This design was run with modified .lib files in place of the original ASAP7 PDK's. Gate delays, capacitances and power were changed (see the excerpt below), so these are not the results of the original ASAP7. The PDK's .lef, .gds and wire RC files are unchanged.

$ cat src/rtl/mips_pkg.sv
// Shared definitions for the MIPS front end: fetch FSM encoding, NOP word,
// default reset PC and a word-alignment helper.
package mips_pkg;

  typedef enum logic [1:0] {
    S_REQ   = 2'd0,
    S_HOLD  = 2'd1,
    S_DRAIN = 2'd2
  } fetch_state_t;

  localparam logic [31:0] NOP_ENCODING     = 32'h0000_0000;
  localparam logic [31:0] DEFAULT_RESET_PC = 32'h0000_0000;

  function automatic logic [31:0] word_align(input logic [31:0] addr);
    return {addr[31:2], 2'b00};
  endfunction

endpackage

$ cat src/rtl/pc_reg.sv
// Program counter: redirect load (word-aligned) has priority over +4 advance.
// Arithmetic wraps modulo 2^32.
module pc_reg
  import mips_pkg::*;
#(
  parameter logic [31:0] RESET_PC = DEFAULT_RESET_PC
) (
  input  logic        clk,
  input  logic        rst,
  input  logic        inc,
  input  logic        load,
  input  logic [31:0] load_pc,
  output logic [31:0] pc,
  output logic [31:0] pc_plus4
);

  assign pc_plus4 = pc + 32'd4;

  always_ff @(posedge clk or posedge rst) begin
    if (rst) begin
      pc <= RESET_PC;
    end else if (load) begin
      pc <= word_align(load_pc);
    end else if (inc) begin
      pc <= pc_plus4;
    end
  end

endmodule

$ cat src/rtl/fetch_unit.sv
// Instruction fetch stage: request FSM, one-word stall buffer, IF/ID outputs.
// Optional macro FETCH_PERF_EN adds the fetch_count delivery counter.
//
// Handshake: imem_req/imem_addr are driven from registered state only; once
// imem_req is high they stay stable until a cycle with imem_ack=1, and
// imem_ack is ignored whenever imem_req is low.
module fetch_unit
  import mips_pkg::*;
#(
  parameter logic [31:0] RESET_PC  = DEFAULT_RESET_PC,
  parameter logic [31:0] NOP_INSTR = NOP_ENCODING
) (
  input  logic        clk,
  input  logic        rst,
  input  logic        stall,
  input  logic        redirect,
  input  logic [31:0] redirect_pc,
  output logic        imem_req,
  output logic [31:0] imem_addr,
  input  logic        imem_ack,
  input  logic [31:0] imem_rdata,
  output logic [31:0] PC_out,
  output logic [31:0] instruction_out,
  output logic        valid_out,
`ifdef FETCH_PERF_EN
  output logic [31:0] fetch_count,
`endif
  output logic [1:0]  state_dbg
);

  fetch_state_t state, next_state;

  logic        started;
  logic [31:0] pc, pc_plus4;
  logic [31:0] drain_addr;
  logic [31:0] buf_instr, buf_pc;

  logic req_live, ack_ok;
  logic pc_inc, pc_load;
  logic deliver_now, deliver_buf, bubble;
  logic buf_load, drain_load;

  pc_reg #(
    .RESET_PC(RESET_PC)
  ) u_pc_reg (
    .clk      (clk),
    .rst      (rst),
    .inc      (pc_inc),
    .load     (pc_load),
    .load_pc  (redirect_pc),
    .pc       (pc),
    .pc_plus4 (pc_plus4)
  );

  // No request is live in the first cycle after reset, so a late ack from an
  // abandoned transaction cannot be mistaken for data.
  assign req_live  = started && (state != S_HOLD);
  assign ack_ok    = imem_ack && req_live;
  assign imem_req  = req_live;
  assign imem_addr = (state == S_DRAIN) ? drain_addr : pc;
  assign state_dbg = state;

  always_ff @(posedge clk or posedge rst) begin
    if (rst) begin
      state <= S_REQ;
    end else begin
      state <= next_state;
    end
  end

  always_comb begin
    next_state  = state;
    pc_inc      = 1'b0;
    pc_load     = 1'b0;
    deliver_now = 1'b0;
    deliver_buf = 1'b0;
    bubble      = 1'b0;
    buf_load    = 1'b0;
    drain_load  = 1'b0;
    case (state)
      S_REQ: begin
        if (redirect) begin
          pc_load = 1'b1;
          bubble  = 1'b1;
          if (req_live && !imem_ack) begin
            // Outstanding request must complete on its old address.
            next_state = S_DRAIN;
            drain_load = 1'b1;
          end
        end else if (ack_ok) begin
          if (stall) begin
            buf_load   = 1'b1;
            next_state = S_HOLD;
          end else begin
            deliver_now = 1'b1;
            pc_inc      = 1'b1;
          end
        end else if (!stall) begin
          bubble = 1'b1;
        end
      end
      S_HOLD: begin
        if (redirect) begin
          pc_load    = 1'b1;
          bubble     = 1'b1;
          next_state = S_REQ;
        end else if (!stall) begin
          deliver_buf = 1'b1;
          pc_inc      = 1'b1;
          next_state  = S_REQ;
        end
      end
      S_DRAIN: begin
        pc_load = redirect;
        bubble  = redirect || !stall;
        if (imem_ack) begin
          next_state = S_REQ;
        end
      end
      default: begin
        next_state = S_REQ;
      end
    endcase
  end

  always_ff @(posedge clk or posedge rst) begin
    if (rst) begin
      started    <= 1'b0;
      drain_addr <= 32'd0;
      buf_instr  <= NOP_INSTR;
      buf_pc     <= 32'd0;
    end else begin
      started <= 1'b1;
      if (drain_load) begin
        drain_addr <= pc;
      end
      if (buf_load) begin
        buf_instr <= imem_rdata;
        buf_pc    <= pc_plus4;
      end
    end
  end

  // PC_out is left untouched by bubbles; only valid_out qualifies it.
  always_ff @(posedge clk or posedge rst) begin
    if (rst) begin
      PC_out          <= 32'd0;
      instruction_out <= NOP_INSTR;
      valid_out       <= 1'b0;
    end else if (deliver_now) begin
      PC_out          <= pc_plus4;
      instruction_out <= imem_rdata;
      valid_out       <= 1'b1;
    end else if (deliver_buf) begin
      PC_out          <= buf_pc;
      instruction_out <= buf_instr;
      valid_out       <= 1'b1;
    end else if (bubble) begin
      instruction_out <= NOP_INSTR;
      valid_out       <= 1'b0;
    end
  end

`ifdef FETCH_PERF_EN
  always_ff @(posedge clk or posedge rst) begin
    if (rst) begin
      fetch_count <= 32'd0;
    end else if (deliver_now || deliver_buf) begin
      fetch_count <= fetch_count + 32'd1;
    end
  end
`endif

endmodule

$ cat config.mk
export PLATFORM = asap7
export DESIGN_NAME = fetch_unit
export DESIGN_NICKNAME = d
export VERILOG_FILES = /design/src/rtl/mips_pkg.sv /design/src/rtl/pc_reg.sv /design/src/rtl/fetch_unit.sv
export SDC_FILE = /design/constraint.sdc
export NUM_CORES = 1
export LEC_CHECK = 0
export BC_NLDM_LIB_FILES = /design/modified/asap7sc7p5t_AO_RVT_FF_nldm_211120.lib /design/modified/asap7sc7p5t_INVBUF_RVT_FF_nldm_220122.lib /design/modified/asap7sc7p5t_OA_RVT_FF_nldm_211120.lib /design/modified/asap7sc7p5t_SIMPLE_RVT_FF_nldm_211120.lib /design/modified/asap7sc7p5t_SEQ_RVT_FF_nldm_220123.lib
export BUFFER_PORTS_ARGS = -buffer_cell BUFx2_ASAP7_75t_R
export CORE_MARGIN = 1
export CORE_UTILIZATION = 45
export CORNER = BC
export CTS_CLUSTER_DIAMETER = 10
export DETAILED_ROUTE_END_ITERATION = 8
export GPL_TIMING_DRIVEN = 0
export PLACE_DENSITY = 0.67
export SLEW_MARGIN = 15
export SYNTH_ARGS = -nofsm -noshare
export SYNTH_HDL_FRONTEND = slang
export SYNTH_HIERARCHICAL = 1
export SYNTH_MINIMUM_KEEP_SIZE = 0
export SYNTH_SLANG_ARGS = --single-unit
$ cat constraint.sdc
# times in ps, capacitances in fF
create_clock -name clk -period 513 [get_ports clk]
set_input_delay 51.3 -clock clk [delete_from_list [all_inputs] [get_ports clk]]
set_output_delay 51.3 -clock clk [all_outputs]
set_load 3 [all_outputs]
$ cat asap7_excerpts/config.mk
# From asap7/config.mk (excerpt)
# A value set with ?= is a default, which the design's own settings replace.
export DONT_USE_CELLS          = *x1p*_ASAP7* *xp*_ASAP7*
export DONT_USE_CELLS          += SDF* ICG*
export IO_PLACER_H             ?= M4
export IO_PLACER_V             ?= M5
export PLACE_DENSITY ?= 0.60
export MIN_ROUTING_LAYER       ?= M2
export MIN_CLK_ROUTING_LAYER   ?= M4
export MAX_ROUTING_LAYER       ?= M7
$ cat asap7_excerpts/tech.lef
# From asap7/lef/asap7_tech_1x_201209.lef (excerpt)
LAYER M2
  TYPE ROUTING ;
  DIRECTION HORIZONTAL ;
  WIDTH 0.018 ;
  PITCH 0.045 0.036 ;
END M2
LAYER M3
  TYPE ROUTING ;
  DIRECTION VERTICAL ;
  PITCH 0.036 ;
  WIDTH 0.018 ;
END M3
LAYER M4
  TYPE ROUTING ;
  DIRECTION HORIZONTAL ;
  PITCH 0.048 ;
  WIDTH 0.024 ;
END M4
LAYER M5
  TYPE ROUTING ;
  DIRECTION VERTICAL ;
  PITCH 0.048 ;
  WIDTH 0.024 ;
END M5
LAYER M6
  TYPE ROUTING ;
  DIRECTION HORIZONTAL ;
  PITCH 0.064 ;
  WIDTH 0.032 ;
END M6
LAYER M7
  TYPE ROUTING ;
  DIRECTION VERTICAL ;
  PITCH 0.064 ;
  WIDTH 0.032 ;
  TYPE ROUTING ;
  DIRECTION VERTICAL ;
END M7
# From asap7/lef/asap7sc7p5t_28_R_1x_220121a.lef (excerpt)
SITE asap7sc7p5t
  CLASS CORE ;
  SIZE 0.054 BY 0.270 ;
END asap7sc7p5t
$ cat asap7_excerpts/setRC.tcl
# From asap7/setRC.tcl (excerpt)
# Resistance in kohm and capacitance in fF, per um of wire. Final timing uses extracted values instead.
set_layer_rc -layer M2 -resistance 4.62311E-02 -capacitance 1.84542E-01
set_layer_rc -layer M3 -resistance 3.63251E-02 -capacitance 1.53955E-01
set_layer_rc -layer M4 -resistance 2.03083E-02 -capacitance 1.89434E-01
set_layer_rc -layer M5 -resistance 1.93005E-02 -capacitance 1.71593E-01
set_layer_rc -layer M6 -resistance 1.18619E-02 -capacitance 1.76146E-01
set_layer_rc -layer M7 -resistance 1.25311E-02 -capacitance 1.47030E-01
set_wire_rc -signal -resistance 3.23151E-02 -capacitance 1.73323E-01
set_wire_rc -clock -resistance 5.13971E-02 -capacitance 1.44549E-01
$ cat asap7_excerpts/modified/cells.lib
/* Modified .lib (not the original ASAP7 values) */
/* Excerpt of the modified library that the flow read. It holds, for a selection of cell families,
   the type with the most total area after synthesis (run 1). Some cells of the worst setup path
   after layout (run 1) are included. Delay tables are given for some arcs of that path, cut to the
   rows and columns near its slews and loads. Of an arc's conditions, only those that set its delay
   on the path are kept. Further tables are examples, with their first few index points only. Units
   and nominal conditions, the same in each file, are given once. Other cells, attributes and tables
   are omitted. */
/* /design/modified/asap7sc7p5t_AO_RVT_FF_nldm_211120.lib (modified) */
library (asap7sc7p5t_AO_RVT_FF_nldm_211120) {
  delay_model : table_lookup;
  capacitive_load_unit (1,ff);
  leakage_power_unit : "1pW";
  time_unit : "1ps";
  voltage_unit : "1V";
  nom_voltage : 0.77;
  lu_table_template (delay_template_7x7_x1) {
    variable_1 : input_net_transition;
    variable_2 : total_output_net_capacitance;
  }
  cell (AO21x1_ASAP7_75t_R) {
    area : 0.08748;
    pin (Y) {
      direction : output;
      function : "(A1 * A2) + (B)";
      timing () {
        related_pin : "B";
        timing_sense : positive_unate;
        timing_type : combinational;
        when : "(!A1 * A2)";
        cell_fall (delay_template_7x7_x1) {
          index_1 ("20, 40");
          index_2 ("0.72, 1.44");
          values ( \
            "25.1012, 28.1461", \
            "29.552, 32.7132" \
          );
        }
      }
    }
    pin (A1) {
      direction : input;
      capacitance : 0.570407;
      rise_capacitance : 0.570407;
      fall_capacitance : 0.562669;
    }
    pin (A2) {
      direction : input;
      capacitance : 0.583439;
      rise_capacitance : 0.583439;
      fall_capacitance : 0.583281;
    }
    pin (B) {
      direction : input;
      capacitance : 0.583706;
      rise_capacitance : 0.576673;
      fall_capacitance : 0.583706;
    }
  }
  cell (AO222x2_ASAP7_75t_R) {
    area : 0.17496;
    leakage_power () {
      value : 67.3757;
    }
    pin (Y) {
      direction : output;
      function : "(A1 * A2) + (B1 * B2) + (C1 * C2)";
    }
    pin (A1) {
      direction : input;
      capacitance : 0.563048;
      rise_capacitance : 0.555922;
      fall_capacitance : 0.563048;
    }
    pin (A2) {
      direction : input;
      capacitance : 0.531645;
      rise_capacitance : 0.531645;
      fall_capacitance : 0.531513;
    }
    pin (B1) {
      direction : input;
      capacitance : 0.559519;
      rise_capacitance : 0.553006;
      fall_capacitance : 0.559519;
    }
    pin (B2) {
      direction : input;
      capacitance : 0.51682;
      rise_capacitance : 0.51682;
      fall_capacitance : 0.516;
    }
    pin (C1) {
      direction : input;
      capacitance : 0.600174;
      rise_capacitance : 0.600174;
      fall_capacitance : 0.600078;
    }
    pin (C2) {
      direction : input;
      capacitance : 0.560605;
      rise_capacitance : 0.560605;
      fall_capacitance : 0.554005;
    }
  }
}
/* /design/modified/asap7sc7p5t_INVBUF_RVT_FF_nldm_220122.lib (modified) */
library (asap7sc7p5t_INVBUF_RVT_FF_nldm_211120) {
  lu_table_template (delay_template_7x7_x1) {
    variable_1 : input_net_transition;
    variable_2 : total_output_net_capacitance;
  }
  cell (BUFx2_ASAP7_75t_R) {
    area : 0.0729;
    leakage_power () {
      value : 69.5829;
    }
    pin (Y) {
      direction : output;
      function : "A";
      timing () {
        related_pin : "A";
        timing_sense : positive_unate;
        timing_type : combinational;
        cell_fall (delay_template_7x7_x1) {
          index_1 ("10, 20, 40");
          index_2 ("2.88, 5.76");
          values ( \
            "27.0748, 33.0191", \
            "31.9957, 37.9442", \
            "39.6634, 45.8148" \
          );
        }
      }
    }
    pin (A) {
      direction : input;
      capacitance : 0.675139;
      rise_capacitance : 0.675139;
      fall_capacitance : 0.674746;
    }
  }
  cell (BUFx3_ASAP7_75t_R) {
    area : 0.08748;
    pin (Y) {
      direction : output;
      function : "A";
      timing () {
        related_pin : "A";
        timing_sense : positive_unate;
        timing_type : combinational;
        cell_rise (delay_template_7x7_x1) {
          index_1 ("20, 40, 80");
          index_2 ("2.88, 5.76, 11.52, 23.04");
          values ( \
            "27.4672, 32.0192, 40.2838, 56.4351", \
            "33.1717, 37.775, 46.1845, 62.2642", \
            "40.5969, 45.3242, 53.7657, 69.9419" \
          );
        }
      }
    }
    pin (A) {
      direction : input;
      capacitance : 0.81141;
      rise_capacitance : 0.811238;
      fall_capacitance : 0.81141;
    }
  }
  cell (INVx1_ASAP7_75t_R) {
    area : 0.04374;
    leakage_power () {
      value : 15.9819;
    }
    pin (Y) {
      direction : output;
      function : "!A";
    }
    pin (A) {
      direction : input;
      capacitance : 0.752088;
      rise_capacitance : 0.752046;
      fall_capacitance : 0.752088;
    }
  }
  cell (INVx2_ASAP7_75t_R) {
    area : 0.05832;
    pin (Y) {
      direction : output;
      function : "!A";
      timing () {
        related_pin : "A";
        timing_sense : negative_unate;
        timing_type : combinational;
        cell_fall (delay_template_7x7_x1) {
          index_1 ("40, 80");
          index_2 ("2.88, 5.76");
          values ( \
            "16.2899, 23.7056", \
            "20.5745, 30.4305" \
          );
        }
      }
    }
    pin (A) {
      direction : input;
      capacitance : 1.4525;
      rise_capacitance : 1.45144;
      fall_capacitance : 1.4525;
    }
  }
}
/* /design/modified/asap7sc7p5t_OA_RVT_FF_nldm_211120.lib (modified) */
library (asap7sc7p5t_OA_RVT_FF_nldm_211120) {
  lu_table_template (delay_template_7x7_x1) {
    variable_1 : input_net_transition;
    variable_2 : total_output_net_capacitance;
  }
  power_lut_template (power_template_7x7_x1) {
    variable_1 : input_transition_time;
    variable_2 : total_output_net_capacitance;
  }
  cell (OA21x2_ASAP7_75t_R) {
    area : 0.10206;
    leakage_power () {
      value : 104.186;
    }
    pin (Y) {
      direction : output;
      function : "(A1 * B) + (A2 * B)";
      timing () {
        related_pin : "A1";
        timing_sense : positive_unate;
        timing_type : combinational;
        cell_rise (delay_template_7x7_x1) {
          index_1 ("5, 10");
          index_2 ("1.44, 2.88, 5.76");
          values ( \
            "21.4609, 24.9333, 30.8811", \
            "23.4663, 26.9394, 32.8826" \
          );
        }
      }
      internal_power () {
        related_pin : "B";
        when : "(!A1 * A2)";
        rise_power (power_template_7x7_x1) {
          index_1 ("5, 10, 20");
          index_2 ("1.44, 2.88, 5.76");
          values ( \
            "0.123816, 0.129546, 0.135931", \
            "0.120452, 0.125801, 0.132526", \
            "0.117739, 0.121568, 0.123926" \
          );
        }
      }
    }
    pin (A1) {
      direction : input;
      capacitance : 0.476135;
      rise_capacitance : 0.469792;
      fall_capacitance : 0.476135;
    }
    pin (A2) {
      direction : input;
      capacitance : 0.499337;
      rise_capacitance : 0.499337;
      fall_capacitance : 0.499284;
    }
    pin (B) {
      direction : input;
      capacitance : 0.489967;
      rise_capacitance : 0.489967;
      fall_capacitance : 0.484524;
    }
  }
}
/* /design/modified/asap7sc7p5t_SIMPLE_RVT_FF_nldm_211120.lib (modified) */
library (asap7sc7p5t_SIMPLE_RVT_FF_nldm_250407) {
  lu_table_template (delay_template_7x7) {
    variable_1 : input_net_transition;
    variable_2 : total_output_net_capacitance;
  }
  power_lut_template (power_template_7x7) {
    variable_1 : input_transition_time;
    variable_2 : total_output_net_capacitance;
  }
  cell (AND2x2_ASAP7_75t_R) {
    area : 0.08748;
    cell_leakage_power : 57.5754;
    leakage_power () {
      value : 57.5754;
    }
    pin (Y) {
      direction : output;
      function : "(A * B)";
      timing () {
        related_pin : "A";
        timing_sense : positive_unate;
        timing_type : combinational;
        cell_rise (delay_template_7x7) {
          index_1 ("5, 10");
          index_2 ("1.44, 2.88, 5.76");
          values ( \
            "21.6965, 25.4116, 31.8201", \
            "23.1447, 26.8562, 33.2563" \
          );
        }
      }
    }
    pin (A) {
      direction : input;
      capacitance : 0.548561;
      rise_capacitance : 0.548561;
      fall_capacitance : 0.537609;
    }
    pin (B) {
      direction : input;
      capacitance : 0.559701;
      rise_capacitance : 0.558855;
      fall_capacitance : 0.559701;
    }
  }
  cell (NAND2x1_ASAP7_75t_R) {
    area : 0.08748;
    cell_leakage_power : 40.8928;
    leakage_power () {
      value : 40.8928;
    }
    pin (Y) {
      direction : output;
      function : "(!A) + (!B)";
      timing () {
        related_pin : "A";
        timing_sense : negative_unate;
        timing_type : combinational;
        cell_rise (delay_template_7x7) {
          index_1 ("20, 40");
          index_2 ("0.72, 1.44, 2.88");
          values ( \
            "12.7861, 15.2785, 19.5146", \
            "17.1522, 20.3555, 25.8749" \
          );
        }
      }
      internal_power () {
        related_pin : "B";
        rise_power (power_template_7x7) {
          index_1 ("5, 10");
          index_2 ("0.72, 1.44, 2.88");
          values ( \
            "0.170935, 0.186887, 0.201483", \
            "0.155903, 0.169743, 0.185841" \
          );
        }
      }
    }
    pin (A) {
      direction : input;
      capacitance : 1.06819;
      rise_capacitance : 1.06819;
      fall_capacitance : 1.03486;
    }
    pin (B) {
      direction : input;
      capacitance : 1.06974;
      rise_capacitance : 1.06815;
      fall_capacitance : 1.06974;
    }
  }
  cell (NOR2x1_ASAP7_75t_R) {
    area : 0.08748;
    cell_leakage_power : 41.7443;
    leakage_power () {
      value : 41.7443;
    }
    pin (Y) {
      direction : output;
      function : "(!A * !B)";
      timing () {
        related_pin : "B";
        timing_sense : negative_unate;
        timing_type : combinational;
        cell_fall (delay_template_7x7) {
          index_1 ("40, 80");
          index_2 ("0.72, 1.44");
          values ( \
            "21.4543, 28.0176", \
            "27.3417, 35.9769" \
          );
        }
      }
    }
    pin (A) {
      direction : input;
      capacitance : 1.15481;
      rise_capacitance : 1.11592;
      fall_capacitance : 1.15481;
    }
    pin (B) {
      direction : input;
      capacitance : 1.17044;
      rise_capacitance : 1.17044;
      fall_capacitance : 1.16836;
    }
  }
  cell (OR3x1_ASAP7_75t_R) {
    area : 0.08748;
    cell_leakage_power : 37.8595;
    leakage_power () {
      value : 37.8595;
    }
    pin (Y) {
      direction : output;
      function : "(A) + (B) + (C)";
      timing () {
        related_pin : "A";
        timing_sense : positive_unate;
        timing_type : combinational;
        cell_rise (delay_template_7x7) {
          index_1 ("5, 10");
          index_2 ("0.72, 1.44, 2.88");
          values ( \
            "10.2851, 12.4281, 16.4448", \
            "11.734, 13.8797, 17.9041" \
          );
        }
      }
    }
    pin (A) {
      direction : input;
      capacitance : 0.666769;
      rise_capacitance : 0.666769;
      fall_capacitance : 0.665516;
    }
    pin (B) {
      direction : input;
      capacitance : 0.625451;
      rise_capacitance : 0.613489;
      fall_capacitance : 0.625451;
    }
    pin (C) {
      direction : input;
      capacitance : 0.659193;
      rise_capacitance : 0.645826;
      fall_capacitance : 0.659193;
    }
  }
  cell (TIEHIx1_ASAP7_75t_R) {
    area : 0.04374;
    cell_leakage_power : 0.614041;
    leakage_power () {
      value : 0.614041;
    }
    pin (H) {
      direction : output;
      function : "1";
    }
  }
  cell (XNOR2x2_ASAP7_75t_R) {
    area : 0.16038;
    cell_leakage_power : 87.9881;
    leakage_power () {
      value : 87.9881;
    }
    pin (Y) {
      direction : output;
      function : "(A * B) + (!A * !B)";
      timing () {
        related_pin : "A";
        timing_sense : non_unate;
        timing_type : combinational;
        cell_rise (delay_template_7x7) {
          index_1 ("5, 10");
          index_2 ("1.44, 2.88, 5.76");
          values ( \
            "21.5647, 23.9228, 28.1564", \
            "22.7663, 25.13, 29.3594" \
          );
        }
      }
    }
    pin (A) {
      direction : input;
      capacitance : 0.974016;
      rise_capacitance : 0.968247;
      fall_capacitance : 0.974016;
    }
    pin (B) {
      direction : input;
      capacitance : 0.912906;
      rise_capacitance : 0.912906;
      fall_capacitance : 0.826395;
    }
  }
}
/* /design/modified/asap7sc7p5t_SEQ_RVT_FF_nldm_220123.lib (modified) */
library (asap7sc7p5t_SEQ_RVT_FF_nldm_220123) {
  lu_table_template (delay_template_7x7) {
    variable_1 : input_net_transition;
    variable_2 : total_output_net_capacitance;
  }
  power_lut_template (passive_power_template_7x1) {
    variable_1 : input_transition_time;
  }
  cell (DFFASRHQNx1_ASAP7_75t_R) {
    area : 0.37908;
    leakage_power () {
      value : 173.511;
    }
    pin (QN) {
      direction : output;
      function : "IQN";
      timing () {
        related_pin : "CLK";
        timing_sense : non_unate;
        timing_type : rising_edge;
        cell_rise (delay_template_7x7) {
          index_1 ("20, 40");
          index_2 ("1.44, 2.88");
          values ( \
            "86.2888, 97.5443", \
            "93.8673, 105.126" \
          );
        }
      }
    }
    pin (CLK) {
      direction : input;
      capacitance : 0.553467;
      rise_capacitance : 0.553467;
      fall_capacitance : 0.553254;
      internal_power () {
        when : "(!D * !RESETN * !SETN * !QN)";
        rise_power (passive_power_template_7x1) {
          index_1 ("5, 10");
          values ( \
            "0.224115, 0.220872" \
          );
        }
      }
    }
    pin (D) {
      direction : input;
      capacitance : 0.685772;
      rise_capacitance : 0.685772;
      fall_capacitance : 0.682562;
    }
    pin (RESETN) {
      direction : input;
      capacitance : 0.8832;
      rise_capacitance : 0.8832;
      fall_capacitance : 0.880333;
    }
    pin (SETN) {
      direction : input;
      capacitance : 1.28091;
      rise_capacitance : 1.27832;
      fall_capacitance : 1.28091;
    }
    ff (IQN,IQNN) {
      clear : "!SETN";
      clocked_on : "CLK";
      next_state : "!D";
      preset : "!RESETN";
    }
  }
}
The following results are with the modified .lib, not the original.
; ---- Word-level counts from Yosys, hierarchy flattened
; Cells that the tools add are included.
[totals]
output_inout_bits = 100
elab_cells = 68
reg_bits = 196
inputBits = 69
[classes]
n_eq_ne = 8
addsub = 1
n_reduce_logical = 12
mux = 38
[ops]
columns = cell, count
row1 = 32-bit 2-to-1 mux, 8
row2 = "32-bit by 3-bit adder with 32-bit output, second input constant", 1
row3 = 1-bit 2-to-1 mux, 19
row4 = 2-bit 2-to-1 mux, 7
row5 = "3-bit != test, second input constant", 4
row6 = 2-bit case mux with 3 select lines, 1
row7 = 5-bit AND reduction, 1
row8 = 1-bit case mux with 2 select lines, 2
row9 = 2-bit nonzero test, 2
row10 = 1-bit logical AND, 3
row11 = 1-bit case mux with 3 select lines, 1
row12 = 3-bit nonzero test, 1
row13 = "2-bit by 1-bit == test with 1-bit output, second input constant", 1
row14 = "2-bit == test, second input constant", 1
row15 = 1-bit zero test, 2
row16 = 2-bit zero test, 1
row17 = "2-bit by 1-bit != test with 1-bit output, second input constant", 1
row18 = "2-bit != test, second input constant", 1
row19 = 2-bit OR reduction, 1
row20 = 1-bit logical OR, 1

; ---- Depth between registers and ports, before layout
; Gate-level depths: netlist (run 1).
[logic_depth]
ltp_word = 9
ltp_mapped = 9
ltp_nobuf = 8

; ---- Modules after synthesis
; Netlist (run 1), hierarchy kept.
[modules_own_cells]
columns = module, area_per_inst_um2, cells_per_inst, n_inst, seq_area_each_um2
row1 = fetch_unit, 109.642, 685, 1, 62.169
row2 = pc_reg, 34.088, 266, 1, 11.372

; ---- Worst setup path after synthesis (run 1)
; Ideal clock, no wire load.
[synth_path]
path_type = register -> register
startpoint = register state[0], in the netlist state_dbg[0]
endpoint = register u_pc_reg.pc[29]
arrival_ps = 411.2
setup_slack_ps = 73.0
synth_period_minus_slack_ps = 440.0
setup_time_ps = 28.8
required_ps = 484.2
n_path_buf = 1
path_stages_with_launch = 10
path_cell_list = DFFASRHQNx1 > INVx4 > AND3x2 > NOR2x2 > INVx1 > INVx1 > BUFx2 > OR5x1 > XNOR2x2 > OA21x2
[synth_via]
elab_chain_cells = 7
elab_cells_between_ends = 13
cone_classes = 3 x eq/ne / 5 x mux / 5 x reduce/logical
[synth_rtl]
columns = item, line_no
row1 = "start, declared", fetch_unit.sv:31  ; fetch_state_t state, next_state;
row2 = "start signal, assigned", fetch_unit.sv:67  ; state <= next_state;
row3 = 2-bit by 1-bit != test with 1-bit output, fetch_unit.sv:57  ; assign req_live = started && (state != S_HOLD);
row4 = 1-bit logical AND, fetch_unit.sv:57
row5 = 1-bit logical AND, fetch_unit.sv:58  ; assign ack_ok = imem_ack && req_live;
row6 = 1-bit 2-to-1 mux, fetch_unit.sv:90  ; end else if (ack_ok) begin
row7 = 1-bit 2-to-1 mux, fetch_unit.sv:82  ; if (redirect) begin
row8 = 1-bit case mux with 2 select lines *, fetch_unit.sv:80  ; case (state)
row9 = net pc_inc, fetch_unit.sv:39  ; logic pc_inc, pc_load;
row10 = 2-bit nonzero test (no source line) *, -
row11 = "end signal, assigned", pc_reg.sv:23  ; pc <= word_align(load_pc);
row12 = "end signal, assigned", pc_reg.sv:25  ; pc <= pc_plus4;
row13 = "end, declared", pc_reg.sv:13  ; output logic [31:0] pc,
; The timed path passes the listed nets; every way through them passes the cells marked *.
; A chain may end at the register's enable or synchronous reset.

; ---- Worst setup path in the final report (run 1)
[layout_path]
startpoint = register state[1], in the netlist state_dbg[1]
endpoint = output port imem_addr[12]
[layout_via]
elab_chain_cells = 2
[layout_rtl]
columns = item, line_no
row1 = 2-bit == test, fetch_unit.sv:60  ; assign imem_addr = (state == S_DRAIN) ? drain_addr : pc;
row2 = 32-bit 2-to-1 mux, fetch_unit.sv:60
row3 = "end, declared", fetch_unit.sv:19  ; output logic [31:0] imem_addr,
; Every way passes these cells.

; ---- The excerpt's cells in the synthesized netlist (run 1)
[synth_cells_by_type]
columns = cell, count, area_um2
row1 = DFFASRHQNx1, 194, 73.542
row2 = OA21x2, 113, 11.533
row3 = NAND2x1, 102, 8.923
row4 = INVx1, 136, 5.949
row5 = NOR2x1, 66, 5.774
row6 = AO222x2, 32, 5.599
row7 = XNOR2x2, 34, 5.453
row8 = AO21x1, 60, 5.249
row9 = BUFx2, 41, 2.989
row10 = AND2x2, 26, 2.274
row11 = BUFx3, 21, 1.837
row12 = OR3x1, 21, 1.837
row13 = TIEHIx1, 2, 0.087
row14 = INVx2, 1, 0.058
row15 = other types (21), 102, 12.626
row16 = total, 951, 143.730

; ---- Slew, load and delay along the final worst setup path (run 1)
; Extracted parasitics: loads include the wires, and delays are computed at the effective capacitance, not at the whole load.
[layout_path_start]
path_type = register -> output
launch_clock_arrival_ps = 111.8
[layout_path_arcs]
columns = cell, pins, edges, input_wire_delay_ps, in_slew_ps, output_load_fF, cell_delay_ps, t_out_ps
row1 = DFFASRHQNx1, CLK to QN, rise to rise, 0.0, 23.0, 2.85, 98.4, 210.2
row2 = INVx2, A to Y, rise to fall, 0.1, 52.7, 5.14, 23.9, 234.1
row3 = NAND2x1, A to Y, fall to rise, 0.2, 32.2, 2.50, 21.9, 256.2
row4 = BUFx3, A to Y, rise to rise, 0.6, 26.0, 11.52, 40.9, 297.7
row5 = BUFx3, A to Y, rise to rise, 2.4, 43.9, 13.03, 48.6, 348.7
row6 = NOR2x1, B to Y, rise to fall, 1.3, 47.8, 0.71, 22.5, 372.4
row7 = AO21x1, B to Y, fall to fall, 0.1, 30.7, 1.05, 28.8, 401.3
row8 = BUFx2, A to Y, fall to fall, 0.1, 13.2, 3.20, 29.2, 430.7
[layout_capture]
arrival_ps = 430.9
required_ps = 461.7
setup_slack_ps = 30.8

The following results are with the modified .lib, not the original.
==> impl_metrics.ini, run 1 <==
[status]
outcome = complete, no violations

[detailed_routing]
viasPerCell = 6.62
final_antenna_net_count = 0
drc = 0
vias = 11200
drt-pass1-iter-count = 4
drtIter0Drc = 356
wl_per_cell_um = 1.97
drt_wl_total_um = 3340

[pwr]
p_seq_frac = 0.379
clkPwrFrac = 0.300
powerDensity_nw_per_um2 = 7060
ir_drop_uv = 3010
p_switching_mw = 0.563
switching_share = 0.418
cellLeakagePower_nw = 72.7
pwr-share-comb = 0.321
p_int_mw = 0.786

[placement]
routabilityCongestion = 0.561
dp_hpwl_um = 2400
port_buffers = 166

[floorplan]
std_cell_rows = 65
die_h_um = 19.9
core_um2 = 313
dieWidth_um = 19.9
start_util = 0.460
io_pins = 169
dieArea_um2 = 395

[logic_synthesis]
synth_comb_area_leader = compound AO/OA/AOI/OAI gates
synth_cell_type_count = 35
ys.flop_type = DFFASRHQNx1
yosys.area_share.simple = 0.162
async_flop_share = 1.00
synthCells = 951
synthXorXnorAreaFrac = 0.0391
synth_most_common_cell = DFFASRHQNx1
synth_seq_area_share = 0.512
synth-adder-area-share = 0
syn_area_um2 = 144
synth_compound_area_frac = 0.205
ys.warnings.count = 33
yosysTopAreaCell = DFFASRHQNx1
ys_ff_latch = 194
synthTopCellsByCount = 194 x DFFASRHQNx1, 136 x INVx1, 113 x OA21x2
syn_avg_cell_area_um2 = 0.151
netlist_top_cells_area = DFFASRHQNx1 51%, OA21x2 8.0%, NAND2x1 6.2%
yosys.area.top_type_share = 0.512

[job]
maxCapViolCount = 0

[sta]
max_slew_margin = 0.649
skew_ps = 7.78
timing.fmax_mhz = 2070
finalCritPeriodShare = 0.940
setup_viol = 0
whs_ps = 6.05
fin_tns_setup_ps = 0
hold_viol = 0
rsz0062_at_grt = no
fin_crit_ps = 482
finalMaxSlewViolations = 0
tightest_slew_ps = 112

[clock_tree]
cts_num_sinks = 194
cts_resized = 0
cts_buffer_depth = 2
cts_root_buf = BUFx4
cts_tree = done
numCtsBuffers = 17
path_clk_slew_ps = 24
cts.htree.levels = 4
insertion_delay_ps = 113

[global_routing]
grt_pass1_vias = 10400
grt.total_usage = 0.105
grt_pass1_wl_um = 5270
globalRoute.totalOverflow = 0
grt_max_degree = 38

[min_path]
hold_class = primary input to flop

[finish]
n_antenna_cell = 0
post-route-util = 0.611
drive_gt1_frac = 0.456
fin_nets = 1617
syn2layout_area_growth_pct = 32.9

[setup_path]
start_kind = flop
critPathRequiredTime_ps = 462
crit_arrival_ps = 431
critical_path_peak_fanout = 10
worstSetupEndpointType = output port
crit_type = flop to output port
==> per-stage QoR <==
step           total power [mW]  cells  setup slack (ps)  instance area [um^2]
4_1_cts                    1.35   1687              2.33                   191
3_5_place_dp              0.912   1449              20.7                   170
3_3_place_gp              0.910   1443             -67.6                   168
2_1_floorplan             0.817   1147              63.8                   152
6_report                   1.35   1690              30.8                   191
5_1_grt                    1.40   1690              11.8                   191
==> layout by cell type, fill, tap and decap left out, types with 3 or more instances in the layout <==
master and instances:
OR5x1 7, AO221x1 32, XNOR2x2 34, BUFx3 23
OR3x1 21, TIELOx1 4, DFFASRHQNx1 194, AND2x2 26
TIEHIx1 195, BUFx12 5, BUFx10 16, BUFx2 418
BUFx6f 7, OAI21x1 14, OR4x1 13, BUFx24 4
AO222x2 32, OR3x2 3, NOR2x1 66, NAND2x1 102
INVx1 135, INVx4 3, OA21x2 113, OR2x2 9
AO21x1 60
==> path summary, 6_finish.rpt <==
| check | start | to | slack (ps) | cells past startpoint |
|---|---|---|---|---|
| worst max-delay path | state_dbg[1] | imem_addr[12] | 31 | 7 |
| worst min-delay path | redirect_pc[21] | u_pc_reg/pc[21] | 6 | 5 |
| worst max register to register | state_dbg[0] | u_pc_reg/pc[20] | 37 | 10 |
| worst min register to register | drain_addr[2] | drain_addr[2] | 86 | 2 |
| max in group asynchronous | rst | buf_instr[5] | 279 | 9 |
| min in group asynchronous | rst | drain_addr[4] | 21 | 6 |
==> timing repair <==
item,in CTS,in global routing
hold endpoints to repair,140,1
hold buffers,207,1
endpoints found under the setup margin,0,22
setup buffers,0,2
==> cells by family after synthesis <==
family	after synthesis
flip-flops	194
AO/OA/AOI/OAI	257
other	3
AND/OR/NAND/NOR	256
buffers and inverters	206
XOR/XNOR	35
==> layer usage <==
| layer | GRT usage | up-vias | wire, um |
|---|---|---|---|
| M7 | 0 | - | 0 |
| M6 | 0 | 0 | 0 |
| M5 | 0.0234 | 2 | 76 |
| M4 | 0.0282 | 86 | 377 |
| M3 | 0.211 | 784 | 1600 |
| M2 | 0.251 | 6159 | 1280 |
| M1 | - | 4154 | - |
==> worst max-delay path: stages (launching register included) <==
cell and delay, ps:
DFFASRHQNx1 98, INVx2 24, NAND2x1 22, BUFx3 41, BUFx3 49, NOR2x1 23, AO21x1 29, BUFx2 29
==> area by class of cell <==
| class | count | area (um^2) |
|---|---|---|
| Buffer | 68 | 5.67 |
| Timing Repair Buffer | 382 | 29.5 |
| Multi-Input combinational cell | 548 | 58.3 |
| Sequential cell | 194 | 73.5 |
| Inverter | 138 | 6.12 |
| Clock buffer | 26 | 4.93 |
| Tap cell | 130 | 3.79 |
| Fill cell | 1677 | 122 |
| Clock inverter | 5 | 0.452 |
| Tie cell | 199 | 8.70 |
==> power groups by stage <==
stage                     Combinational, mW  Sequential (mW)  Clock [mW]
after floorplan                       0.297            0.520           0
after detailed placement              0.391            0.520           0
after global routing                  0.459            0.518       0.425
after CTS                             0.434            0.511       0.410
final                                 0.434            0.511       0.405
after global placement                0.383            0.528           0
No activity file was read; power rests on OpenSTA's default activity.
==> inputs of run 2 (changes only) <==
Settings changed: BUFFER_PORTS_ARGS -buffer_cell BUFx2_ASAP7_75t_R to unset, CORE_MARGIN 1 to unset, DONT_BUFFER_PORTS set to 1, PLACE_DENSITY 0.67 to unset.
Clock period 513 ps to 531 ps, I/O delays scaled along.
The following results are with the modified .lib, not the original.
==> impl_metrics.ini, run 2 (synthesis gave the netlist of run 1 again) <==
[pwr]
p_seq_frac = 0.397
clkPwrFrac = 0.295
powerDensity_nw_per_um2 = 6790
ir_drop_uv = 2900
switching_share = 0.435
p_int_mw = 0.702
pwr-share-comb = 0.308
p_switching_mw = 0.541
power_mw = 1.24
cellLeakagePower_nw = 68.6

[finish]
syn2layout_area_growth_pct = 27.3
post-route-util = 0.585
n_antenna_cell = 0
layout_common_cells = 314 x BUFx2, 195 x TIEHIx1, 194 x DFFASRHQNx1
layout_commonest_cell = BUFx2
nFillCells = 1666
fin_nets = 1516
drive_gt1_frac = 0.418

[detailed_routing]
drt_wl_total_um = 3390
vias = 10800
drt-pass1-iter-count = 4
route.m4.wl_um = 372
drtIter0Drc = 319
wl_per_cell_um = 2.13
final_antenna_net_count = 0
wl_m2_um = 1300
dr_wl_m3_um = 1640
drc = 0
viasPerCell = 6.81

[sta]
timing.fmax_mhz = 1990
setup_viol = 0
finalMaxSlewViolations = 0
tightest_slew_ps = 144
rsz0062_at_grt = no
max_slew_margin = 0.549
fin_crit_ps = 502
finalCritPeriodShare = 0.946
skew_ps = 7.59
whs_ps = 6.47
hold_viol = 0
fin_tns_setup_ps = 0

[status]
outcome = complete, no violations

[min_path]
hold_class = primary input to flop
holdPathStages = 5
whs_endpoint = u_pc_reg/pc[12]
min_from = redirect_pc[12]

[global_routing]
grt_pass1_wl_um = 5200
grt.total_usage = 0.105
grt_max_degree = 33
grt_pass1_vias = 9772
globalRoute.totalOverflow = 0

[clock_tree]
cts_resized = 0
cts.htree.levels = 4
insertion_delay_ps = 112
cts_tree = done
cts_buffer_depth = 2
cts_root_buf = BUFx4
path_clk_slew_ps = 24
numCtsBuffers = 17
cts_num_sinks = 194

[floorplan]
io_pins = 169
core_um2 = 313
start_util = 0.460
dieArea_um2 = 395
die_h_um = 19.9
dieWidth_um = 19.9
std_cell_rows = 65

[placement]
port_buffers = 0
routabilityCongestion = 0.554
dp_hpwl_um = 2390

[setup_path]
critPathRequiredTime_ps = 617
crit_arrival_ps = 589
r2r-end = u_pc_reg/pc[15]
reg2reg_depth = 10
regToRegStartpoint = state_dbg[0]
worstSetupEndpointType = flop
startpoint = state_dbg[0]
r2r_slack_ps = 29
start_kind = flop
critical_path_peak_fanout = 10
crit_type = flop to flop

[job]
maxCapViolCount = 0
-- run 2: cell type report --
| class | instances | area [um^2] | share of cell area |
|---|---|---|---|
| inverters | 138 | 6.12 | 0.0335 |
| clock buffers | 19 | 3.78 | 0.0206 |
| flip-flops and latches | 194 | 73.5 | 0.402 |
| multi-input cells | 548 | 58.3 | 0.318 |
| plain buffers | 68 | 5.67 | 0.0310 |
| clock inverters | 12 | 1.01 | 0.00550 |
| well taps | 130 | 3.79 | 0.0207 |
| tie cells | 199 | 8.70 | 0.0476 |
| repair buffers | 281 | 22.1 | 0.121 |
-- run 2: repair_timing --
item / 4_1_cts / 5_1_grt
endpoints found under the hold margin: 220 / 9
setup endpoints to repair: 0 / 5
setup buffers: 0 / 1
hold buffers: 264 / 9
-- run 2: how the worst max path moves through the flow --
stage	end	slack [ps]
after floorplan	PC_out[0]	80
after global placement	instruction_out[2]	-32
after detailed placement	u_pc_reg/pc[29]	20
after CTS	u_pc_reg/pc[15]	7
after global routing	imem_addr[20]	14
final	u_pc_reg/pc[15]	29
-- run 2: power by group through the flow --
stage / Sequential (mW) / Combinational, mW / Clock (mW)
2_1_floorplan: 0.502 / 0.287 / 0
3_3_place_gp: 0.510 / 0.324 / 0
3_5_place_dp: 0.503 / 0.332 / 0
4_1_cts: 0.493 / 0.381 / 0.373
5_1_grt: 0.500 / 0.405 / 0.387
6_report: 0.494 / 0.383 / 0.366
-- run 2: per-stage QoR --
step	worst slack, ps	instance area [um^2]	cells
floorplan	80.0	152	1147
global placement	-31.5	156	1277
detailed placement	20.0	158	1284
CTS	7.33	182	1579
global route	13.6	183	1589
finish	28.8	183	1589
-- run 2: per-layer routing --
layer  vias to the layer above  GRT usage  share of wire
M6                           0          0              0
M3                         660      0.214           0.48
M1                        3952          -              -
M5                           0     0.0210          0.024
M2                        6120      0.248           0.38
M7                           -          0              0
M4                          92     0.0330           0.11
-- run 2: worst max-delay path, stage by stage (launching register included) --
cell and delay [ps]:
DFFASRHQNx1 109, BUFx6f 38, AND5x2 49, NOR2x2 43, INVx1 58, INVx1 33, BUFx2 55, OAI21x1 22
AO21x1 20, OA21x2 22, BUFx2 21
